$ cat src/rtl/bc_mac_seq.sv
// Sequencer for one bit-serial BC-MAC column: issues an operand burst, gates the
// MAC feed, flushes the pipeline, drains the result LSB-first and offers it on a valid/ready port.
module bc_mac_seq #(
  parameter int AW       = 6,
  parameter int LW       = 6,
  parameter int PIPE_LAT = 2,
  parameter int OUT_W    = 16
) (
  input  logic             clk,
  input  logic             rst,
  input  logic             cmd_valid,
  output logic             cmd_ready,
  input  logic [AW-1:0]    cmd_base,
  input  logic [LW-1:0]    cmd_len,
  input  logic             abort,
  output logic             rd_en,
  output logic [AW-1:0]    rd_addr,
  output logic             feed_en,
  output logic             sft_en,
  output logic             sft_in,
  input  logic             sum_lsb,
  output logic             res_valid,
  input  logic             res_ready,
  output logic [OUT_W-1:0] res_data,
  output logic             busy
);

  localparam int DW = $clog2(OUT_W) + 1;
  localparam logic [LW:0]   CNT_ONE   = (LW+1)'(1);
  localparam logic [LW:0]   FLUSH_END = (LW+1)'(PIPE_LAT);
  localparam logic [DW-1:0] DRN_ONE   = DW'(1);
  localparam logic [DW-1:0] DRN_END   = DW'(OUT_W - 1);
  localparam logic [AW-1:0] ADDR_ONE  = AW'(1);

  typedef enum logic [2:0] {IDLE, ISSUE, FLUSH, DRAIN, DONE} state_t;

  state_t           state_q, state_d;
  logic [LW:0]      len_q, len_d;
  logic [LW:0]      cnt_q, cnt_d;
  logic [DW-1:0]    drn_q, drn_d;
  logic             rd_en_q, rd_en_d;
  logic [AW-1:0]    rd_addr_q, rd_addr_d;
  logic             feed_en_q, feed_en_d;
  logic             sft_en_q, sft_en_d;
  logic             res_valid_q, res_valid_d;
  logic [OUT_W-1:0] res_data_q, res_data_d;

  always_comb begin
    state_d     = state_q;
    len_d       = len_q;
    cnt_d       = cnt_q;
    drn_d       = drn_q;
    rd_en_d     = rd_en_q;
    rd_addr_d   = rd_addr_q;
    feed_en_d   = rd_en_q;
    sft_en_d    = sft_en_q;
    res_valid_d = res_valid_q;
    res_data_d  = res_data_q;

    unique case (state_q)
      IDLE: begin
        if (cmd_valid) begin
          state_d    = ISSUE;
          len_d      = {1'b0, cmd_len} + CNT_ONE;
          cnt_d      = CNT_ONE;
          rd_en_d    = 1'b1;
          rd_addr_d  = cmd_base;
          res_data_d = '0;
        end
      end
      // cnt_q holds the number of reads already presented on rd_addr
      ISSUE: begin
        if (cnt_q == len_q) begin
          state_d = FLUSH;
          rd_en_d = 1'b0;
          cnt_d   = '0;
        end else begin
          cnt_d     = cnt_q + CNT_ONE;
          rd_addr_d = rd_addr_q + ADDR_ONE;
        end
      end
      FLUSH: begin
        if (cnt_q == FLUSH_END) begin
          state_d  = DRAIN;
          sft_en_d = 1'b1;
          drn_d    = '0;
        end else begin
          cnt_d = cnt_q + CNT_ONE;
        end
      end
      DRAIN: begin
        res_data_d = {sum_lsb, res_data_q[OUT_W-1:1]};
        if (drn_q == DRN_END) begin
          state_d     = DONE;
          sft_en_d    = 1'b0;
          res_valid_d = 1'b1;
        end else begin
          drn_d = drn_q + DRN_ONE;
        end
      end
      DONE: begin
        if (res_ready) begin
          state_d     = IDLE;
          res_valid_d = 1'b0;
        end
      end
      default: state_d = IDLE;
    endcase

    // abort overrides every transition, including a coincident result handshake
    if (abort && state_q != IDLE) begin
      state_d     = IDLE;
      rd_en_d     = 1'b0;
      feed_en_d   = 1'b0;
      sft_en_d    = 1'b0;
      res_valid_d = 1'b0;
      cnt_d       = '0;
      drn_d       = '0;
    end
  end

  always_ff @(posedge clk) begin
    if (rst) begin
      state_q     <= IDLE;
      len_q       <= '0;
      cnt_q       <= '0;
      drn_q       <= '0;
      rd_en_q     <= 1'b0;
      rd_addr_q   <= '0;
      feed_en_q   <= 1'b0;
      sft_en_q    <= 1'b0;
      res_valid_q <= 1'b0;
      res_data_q  <= '0;
    end else begin
      state_q     <= state_d;
      len_q       <= len_d;
      cnt_q       <= cnt_d;
      drn_q       <= drn_d;
      rd_en_q     <= rd_en_d;
      rd_addr_q   <= rd_addr_d;
      feed_en_q   <= feed_en_d;
      sft_en_q    <= sft_en_d;
      res_valid_q <= res_valid_d;
      res_data_q  <= res_data_d;
    end
  end

  assign cmd_ready = (state_q == IDLE);
  assign busy      = (state_q != IDLE);
  assign rd_en     = rd_en_q;
  assign rd_addr   = rd_addr_q;
  assign feed_en   = feed_en_q;
  assign sft_en    = sft_en_q;
  assign sft_in    = 1'b0;
  assign res_valid = res_valid_q;
  assign res_data  = res_data_q;

endmodule

$ cat config.mk
export PLATFORM = asap7
export DESIGN_NAME = bc_mac_seq
export DESIGN_NICKNAME = d
export VERILOG_FILES = /design/src/rtl/bc_mac_seq.sv
export SDC_FILE = /design/constraint.sdc
export NUM_CORES = 1
export LEC_CHECK = 0
export BUFFER_PORTS_ARGS = -buffer_cell BUFx3_ASAP7_75t_R
export CORE_ASPECT_RATIO = 0.75
export CORE_MARGIN = 1.2
export CORE_UTILIZATION = 53
export CORNER = TC
export DETAILED_ROUTE_END_ITERATION = 6
export GPL_ROUTABILITY_DRIVEN = 0
export MAX_ROUTING_LAYER = M5
export PLACE_DENSITY = 0.77
export RECOVER_POWER = 50
export SYNTH_ARGS = -nofsm -noshare
export SYNTH_HDL_FRONTEND = slang
export SYNTH_SLANG_ARGS = --single-unit
$ cat constraint.sdc
# times in ps, capacitances in fF
create_clock -name clk -period 295 [get_ports clk]
set_input_delay 14.75 -clock clk [delete_from_list [all_inputs] [get_ports clk]]
set_output_delay 14.75 -clock clk [all_outputs]
set_load 3 [all_outputs]
### Word-level counts from Yosys, hierarchy flattened

Cells that the tools add are included.

| word-level totals | value |
|---|---|
| flip-flop bits (word level) | 48 |
| input port bits | 18 |
| output and inout port bits | 29 |
| word-level logic and storage cells | 74 |

| cells by class | value |
|---|---|
| add/sub/neg operators | 4 |
| eq/ne operators | 15 |
| muxes and demuxes | 27 |
| reductions and logical operators | 18 |

Operators by type and width:

| cell | number |
|---|---|
| $pmux W16 S2 | 1 |
| $mux W7 | 3 |
| $pmux W7 S3 | 1 |
| $reduce_and A3 Y1 | 6 |
| $mux W16 | 1 |
| $ne A2 B2 Y1 const B | 8 |
| $mux W3 | 5 |
| $pmux W3 S5 | 1 |
| $mux W6 | 2 |
| $pmux W6 S2 | 1 |
| $mux W5 | 2 |
| $pmux W5 S2 | 1 |
| $reduce_bool A2 Y1 | 4 |
| $add A6 B1 Y7 const B | 1 |
| $add A7 B1 Y7 const B | 1 |
| $eq A7 B2 Y1 const B | 1 |
| $eq A7 B7 Y1 | 1 |
| $add A6 B1 Y6 const B | 1 |
| $eq A3 B2 Y1 const B | 2 |
| $mux W1 | 6 |
| $pmux W1 S2 | 3 |
| $reduce_bool A3 Y1 | 2 |
| $add A5 B1 Y5 const B | 1 |
| $eq A5 B4 Y1 const B | 1 |
| 7 further kinds | 8 |

### Longest topological paths before layout

Gate-level depths: netlist (run 1).

| depth | value |
|---|---|
| depth in word-level cells | 3 |
| mapped depth | 8 |
| mapped depth without buffers | 5 |

### Worst setup path after synthesis (run 1)

Ideal clock, no wire load.

| timing path | value |
|---|---|
| path kind | flip-flop to flip-flop |
| from | register state_q[2] |
| to | register cnt_q[5] |
| library setup time | 14.5 ps |
| arrival | 257.2 ps |
| required time | 280.5 ps |
| setup slack | 23.3 ps |
| stages on the path, launching flop included | 8 |
| buffers on the path | 2 |
| clock period less this slack | 271.7 ps |
| cells stage by stage | DFFHQNx1 -> BUFx6f -> AND3x1 -> BUFx6f -> AO211x2 -> OR5x1 -> XOR2x2 -> AND2x4 |

| on the way | value |
|---|---|
| longest elaborated chain between the ends | 3 |
| elaborated cells on any way between the ends | 11 |
| those cells by class | eq/ne: 4; mux: 1; reduce/logical: 6 |

Ends and longest elaborated chain:

| what | line | text |
|---|---|---|
| start, declared | 37 | `state_t state_q, state_d;` |
| start signal, assigned | 135 | `state_q <= state_d;` |
| $logic_not A3 Y1 * | -- |  |
| named net cmd_ready | 12 | `output logic cmd_ready,` |
| $ne A2 B2 Y1 (no line) / $reduce_bool A3 Y1 (equally long branches) | -- |  |
| $reduce_and A3 Y1 (no line) | -- |  |
| end signal, assigned | 137 | `cnt_q <= cnt_d;` |
| end, declared | 39 | `logic [LW:0] cnt_q, cnt_d;` |

The timed path passes the listed nets; every way through them passes the cells marked *.
A chain may end at the register's enable or synchronous reset.

### Worst setup path in the final report (run 1)

| timing path | value |
|---|---|
| from | register state_q[0] |
| to | register cnt_q[5] |

| on the way | value |
|---|---|
| longest elaborated chain between the ends | 3 |
| elaborated cells on any way between the ends | 11 |
| those cells by class | eq/ne: 4; mux: 1; reduce/logical: 6 |

Ends and longest elaborated chain:

| what | line | text |
|---|---|---|
| $eq A3 B2 Y1 (tied with other cells) | 60 | `unique case (state_q)` |
| $ne A2 B2 Y1 (no line) (tied with other cells) | -- |  |
| $reduce_and A3 Y1 (no line) / $reduce_or A2 Y1 (equally long branches) | -- |  |

Several ways; a longest one is shown, not always the timed one.

==> results.ini, run 1 <==
[run_status]
status = completed

[sta]
period_minus_slack_ps = 288
setup_viol = 0
drv_slew = 0
tightest_slew_ps = 102
setup-tns-final_ps = 0
fmax_ghz = 3.47
clock-skew-final_ps = 6.70
rsz0062_at_grt = no
slew_headroom = 0.680
hold_viol_final = 0
fin_crit_sh = 0.978

[critical_path]
slowest_stage = DFFHQNx1
cp-start-kind = flop
worstPathRequired_ps = 342
cp-end-kind = flop
critPathBufInv = 0
max_stage_delay_ps = 84
cp_top_family = simple AND/OR/NAND/NOR gates
cp.arrival_ps = 336
critPathKind = flop to flop
cp_max_fo = 8
crit_chain = AND3x1 -> AO211x2 -> OR5x1 -> XOR2x2 -> AND2x4

[floorplanning]
die_area_sq_um = 120
die_y_microns = 9.81
rows = 26
io_pins = 47
initial_core_util = 0.562
die_x_microns = 12.3
coreArea_sq_um = 69.0

[drt]
drtAntennaViolNets = 0
drt-total-wl_microns = 743
drc_errors = 0
firstDrtPassIters = 3
vias_per_cell = 6.71
drt-initial-drc-count = 70
via_count = 2927
avgRoutedWirePerCell_microns = 1.70

[power]
p_sw_uw = 257
p_leak_uw = 0.0445
seq_power_share = 0.364
p_sw_frac = 0.358
clkPwrFrac = 0.218
internal_power_uw = 459
total_power_uw = 716
share_comb_of_total_power = 0.418
power.density_mw_per_mm2 = 15400
irDropWorstVdd_mv = 5.42

[global_route]
overflow = 0
grt_max_degree = 20
grt_use_total = 0.100
first_global_vias = 2824
grt_pass1_wl_microns = 1250

[cts]
cts_setup_buffers = 0
cts_buffers = 5
post_cts_resize_count = 0
cts.reportedPaths.clkPinSlew_ps = 49
cts.sinks = 48
cts-root-buf = BUFx2
cts_tree = done
clock_latency_ps = 59
clockBufferDepth = 2
hold_buffers = 19
cts_max_level = 2

[yosys]
yosysWarnings = 1
ys_seq_area_frac = 0.361
synth.avg_cell_area_sq_um = 0.124
syn_inst = 312
synth_seq_cells = 48
yosys.cell_types.count = 37
syn_nets = 330
synth_area_sq_um = 38.8

[placement]
hpwl_microns = 543
placedCellCount = 405
dpl-instance-area_sq_um = 43.9
io_buffers = 45

[final_layout]
syn2layout_area_growth_pct = 19.9
drive_above_1_share = 0.427
final_cells = 436
nets = 401
finalInstanceArea_sq_um = 46.5
diodes = 0

[job]
maxCapViolCount = 0

[hold_path]
worstHoldPathType = input pin to flop

==> worst paths after layout <==
path | start | end | slack, ps | depth (start not counted)
worst min-delay path | cmd_len[5] | len_q[6]$_SDFFE_PP0P_ | 2 | 4
worst min register to register | drn_q[3]$_SDFFE_PP0P_ | drn_q[3]$_SDFFE_PP0P_ | 54 | 1
worst max register to register | state_q[0]$_SDFFE_PP0P_ | cnt_q[5]$_SDFFE_PP0P_ | 7 | 5
worst max-delay path | state_q[0]$_SDFFE_PP0P_ | cnt_q[5]$_SDFFE_PP0P_ | 7 | 5
==> cell usage in the layout, fill, tap and decap left out, types with 7 or more instances in the layout <==
master	count
AND2x2	10
AND3x1	12
AO21x1	13
AO32x1	7
BUFx2	56
BUFx3	32
DFFHQNx1	48
INVx1	43
NAND2x1	15
NOR2x1	21
OA211x2	12
OA21x2	23
OR3x1	26
XOR2x2	12
==> worst reg2reg max path, delay by kind of cell, from the launching register on <==
family,cells,stage delay [ps]
xor gates and xnor gates,1,38
and+or+nand+nor,3,117
AOI/OAI and AO/OA,1,37
DFF,1,84
==> cell type report <==
type | count | area [sq um]
Fill cell | 396 | 22.5
Multi-Input combinational cell | 199 | 21.0
Sequential cell | 48 | 14.0
Timing Repair Buffer | 84 | 6.66
Clock inverter | 1 | 0.102
Tie cell | 1 | 0.0437
Tap cell | 52 | 1.52
Inverter | 44 | 1.94
Clock buffer | 7 | 1.24
==> flip-flops by register name (all words and copies together) (netlist names) <==
name and flops:
cnt_q 7, drn_q 5, feed_en 1, len_q 7, rd_addr 6, rd_en 1
res_data 16, res_valid 1, sft_en 1, state_q 3
==> power by group through the flow <==
| stage | Sequential [uW] | Clock (uW) | Combinational (uW) |
|---|---|---|---|
| global route | 263 | 162 | 314 |
| detailed placement | 270 | 0 | 297 |
| floorplan | 265 | 0 | 252 |
| global placement | 269 | 0 | 297 |
| finish | 261 | 156 | 299 |
| CTS | 261 | 157 | 305 |
==> cell families after synthesis <==
group | Yosys count | synth area share
AO/OA/AOI/OAI | 76 | 0.222
XOR/XNOR | 15 | 0.0620
flip-flops | 48 | 0.361
AND/OR/NAND/NOR | 108 | 0.257
other | 1 | 0.00113
buffers and inverters | 64 | 0.0966
==> synth_stat cells <==
| cell type | count | area share |
|---|---|---|
| AND2x2 | 10 | 0.023 |
| AND2x4 | 1 | 0.0038 |
| AND3x1 | 12 | 0.027 |
| AND4x1 | 3 | 0.0079 |
| AND5x1 | 1 | 0.0030 |
| AO211x2 | 1 | 0.0060 |
| AO21x1 | 13 | 0.029 |
| AO221x1 | 1 | 0.0038 |
| AO221x2 | 1 | 0.0041 |
| AO32x1 | 7 | 0.021 |
| AOI211x1 | 1 | 0.0045 |
| AOI21x1 | 5 | 0.015 |
| AOI221x1 | 1 | 0.0053 |
| AOI22x1 | 2 | 0.0075 |
| BUFx2 | 12 | 0.023 |
| BUFx3 | 4 | 0.0090 |
| BUFx6f | 4 | 0.015 |
| DFFHQNx1 | 48 | 0.36 |
| INVx1 | 43 | 0.048 |
| INVx2 | 1 | 0.0015 |
| NAND2x1 | 15 | 0.034 |
| NAND3x1 | 1 | 0.0041 |
| NOR2x1 | 21 | 0.047 |
| NOR2x2 | 1 | 0.0038 |
| NOR3x1 | 1 | 0.0041 |
| OA211x2 | 12 | 0.036 |
| OA21x2 | 23 | 0.061 |
| OAI21x1 | 6 | 0.018 |
| OAI22x1 | 3 | 0.011 |
| OR2x2 | 6 | 0.014 |
| OR3x1 | 26 | 0.059 |
| OR3x2 | 1 | 0.0026 |
| OR4x1 | 6 | 0.016 |
| OR5x1 | 3 | 0.0090 |
| TIELOx1 | 1 | 0.0011 |
| XNOR2x2 | 3 | 0.012 |
| XOR2x2 | 12 | 0.050 |
==> through the flow <==
stage / utilization / setup WS, ps / hold WS [ps]
floorplan: - / 23.3 / 24.7
global placement: 0.636 / 25.2 / 41.3
detailed placement: 0.636 / 20.0 / 42.5
CTS: 0.676 / 8.96 / 0.167
global route: 0.674 / 1.65 / 0.586
finish: 0.674 / 6.58 / 2.35
==> layer usage <==
metal	GRT usage	routed length, microns	vias to the layer above
M7	-	0	-
M6	-	0	0
M5	0.0242	27	0
M4	0.0266	68	30
M3	0.142	334	151
M2	0.185	311	1549
M1	-	-	1197
Note: power is estimated with default switching activity, not from simulation.
==> run 2, diff against run 1 <==
clock period = 320 ps   (was 295 ps; I/O delays follow)
==> results.ini, run 2 (synthesis results as in run 1) <==
[power]
share_comb_of_total_power = 0.441  ; +0.023
seq_power_share = 0.412  ; +0.048
p_sw_frac = 0.384  ; +0.0260
irDropWorstVdd_mv = 4.03  ; -26%
p_sw_uw = 226  ; -12%
p_leak_uw = 0.0415  ; -6.8%
power.density_mw_per_mm2 = 13200  ; -14%
clkPwrFrac = 0.147  ; -0.071
internal_power_uw = 361  ; -21%

[final_layout]
final_common_cell = BUFx2
fin_util = 0.646  ; -0.0283
nets = 386  ; -3.7%
layout_common_cells = BUFx2, DFFHQNx1, INVx1
largest_reg_flops = 16  ; unchanged
syn2layout_area_growth_pct = 14.8
drive_above_1_share = 0.401  ; -0.0260
diodes = 0  ; unchanged
fillerInstances = 398  ; +0.51%

[global_route]
overflow = 0  ; unchanged
first_global_vias = 2624  ; -7.1%
grt_pass1_wl_microns = 1160  ; -7.6%
grt_max_degree = 22  ; +10%
grt_use_total = 0.0934  ; -0.00705

[sta]
setup_viol = 0  ; unchanged
slew_headroom = 0.671  ; -0.00882
finalWorstSetupSlack_ps = 27.5  ; +20.9 ps
fin_crit_sh = 0.914  ; -0.0637
hold_viol_final = 0  ; unchanged
clock-skew-final_ps = 5.99  ; -0.715 ps
rsz0062_at_grt = no
tightest_slew_ps = 105  ; +2.82 ps
whs_ps = 3.57  ; +1.22 ps
fmax_ghz = 3.42  ; -1.4%
setup-tns-final_ps = 0  ; unchanged
drv_slew = 0  ; unchanged
period_minus_slack_ps = 292  ; +4.06 ps

[drt]
drt-total-wl_microns = 703  ; -5.4%
vias_per_cell = 6.81  ; +1.5%
via_count = 2868  ; -2.0%
firstDrtPassIters = 2  ; -1
drt-initial-drc-count = 62  ; -11%
drtAntennaViolNets = 0  ; unchanged
route.m3.wl_microns = 311  ; -6.9%
avgRoutedWirePerCell_microns = 1.67  ; -2.0%
m4_length_microns = 68  ; unchanged
m2_length_microns = 297  ; -4.5%
drc_errors = 0  ; unchanged

[floorplanning]
die_area_sq_um = 120  ; unchanged
rows = 26  ; unchanged
io_pins = 47  ; unchanged
die_y_microns = 9.81  ; unchanged
coreArea_sq_um = 69.0  ; unchanged
initial_core_util = 0.562  ; unchanged
die_x_microns = 12.3  ; unchanged

[critical_path]
cp-startpoint = state_q[1]$_SDFFE_PP0P_
r2r_end = drn_q[3]$_SDFFE_PP0P_
cp_max_fo = 9  ; +1
cp-start-kind = flop
cp-end-kind = flop
reg2reg_slack_ps = 28  ; +21 ps
critPathKind = flop to flop
cp.arrival_ps = 337  ; +2 ps
worstPathRequired_ps = 365  ; +23 ps
rr_startpoint = state_q[1]$_SDFFE_PP0P_
r2r_cells = 5  ; unchanged
endpoint = drn_q[3]$_SDFFE_PP0P_

[cts]
cts_max_level = 2  ; unchanged
clock_latency_ps = 57  ; -2 ps
cts.reportedPaths.clkPinSlew_ps = 44  ; -5 ps
clockBufferDepth = 2  ; unchanged
cts.sinks = 48  ; unchanged
cts_tree = done
post_cts_resize_count = 0  ; unchanged
cts_buffers = 5  ; unchanged
cts-root-buf = BUFx2

[job]
maxCapViolCount = 0  ; unchanged

[run_status]
status = completed

[placement]
hpwl_microns = 516  ; -4.9%
dp_slack_ps = 35.7  ; +15.7 ps
io_buffers = 45  ; unchanged

[hold_path]
worstHoldPathType = input pin to flop
hold_start = cmd_base[0]

==> run 2: cell count changes in the layout (fill, tap and decap cells not counted) <==
cell,delta
BUFx6f,-1
BUFx2,-7
INVx3,+1
INVx2,-1
BUFx4f,+2
BUFx3,-7
INVx1,+1
INVx5,-1
BUFx24,-2
==> run 2: stage by stage <==
step | total power [uW] | instances | area (sq um)
after floorplan | 476 | 312 | 38.8
after global placement | 513 | 397 | 43.1
after detailed placement | 512 | 397 | 43.1
after CTS | 594 | 421 | 45.0
after global routing | 607 | 421 | 44.6
final | 587 | 421 | 44.6
==> run 2: worst max-delay path: stages, from the launching register on <==
cell      delay, ps
DFFHQNx1         82
AND3x1           53
INVx1            24
AO21x1           54
OR3x1            49
AOI22x1          17
==> run 2: power groups by stage <==
stage / Combinational (uW) / Clock, uW / Sequential, uW
after global placement: 262 / 0 / 250
after CTS: 266 / 86.6 / 242
after floorplan: 232 / 0 / 244
final: 259 / 86.2 / 242
after global routing: 273 / 90.3 / 244
after detailed placement: 262 / 0 / 250
==> run 2: worst min path at each step <==
stage                     cells past startpoint  slack, ps                        end
after CTS                                     3          2    rd_addr[0]$_SDFFE_PP0P_
after detailed placement                      3         46  res_data[15]$_SDFFE_PP0P_
after global placement                        3         43  res_data[15]$_SDFFE_PP0P_
final                                         3          4    rd_addr[0]$_SDFFE_PP0P_
after global routing                          3       0.09    rd_addr[0]$_SDFFE_PP0P_
after floorplan                               2         26  res_data[15]$_SDFFE_PP0P_
==> run 2: per-layer routing <==
metal	GRT usage	up-vias	share of wire
M1	-	1167	-
M2	0.177	1499	0.42
M3	0.127	167	0.44
M4	0.0269	35	0.097
M5	0.0218	0	0.037
M6	-	0	0
M7	-	-	0
==> run 2: cell type report <==
type                            instances  area (sq um)  area share
Inverter                               44          1.92      0.0432
Multi-Input combinational cell        199          21.0       0.472
Clock inverter                          1        0.0729     0.00164
Tap cell                               52          1.52      0.0340
Tie cell                                1        0.0437    0.000982
Clock buffer                            7         0.598      0.0134
Sequential cell                        48          14.0       0.314
Timing Repair Buffer                   69          5.39       0.121
==> run 2: repair_timing <==
action                                 in CTS  in global routing
setup buffers                               0                  0
hold buffers                               16                  0
endpoints found under the hold margin      28                  0
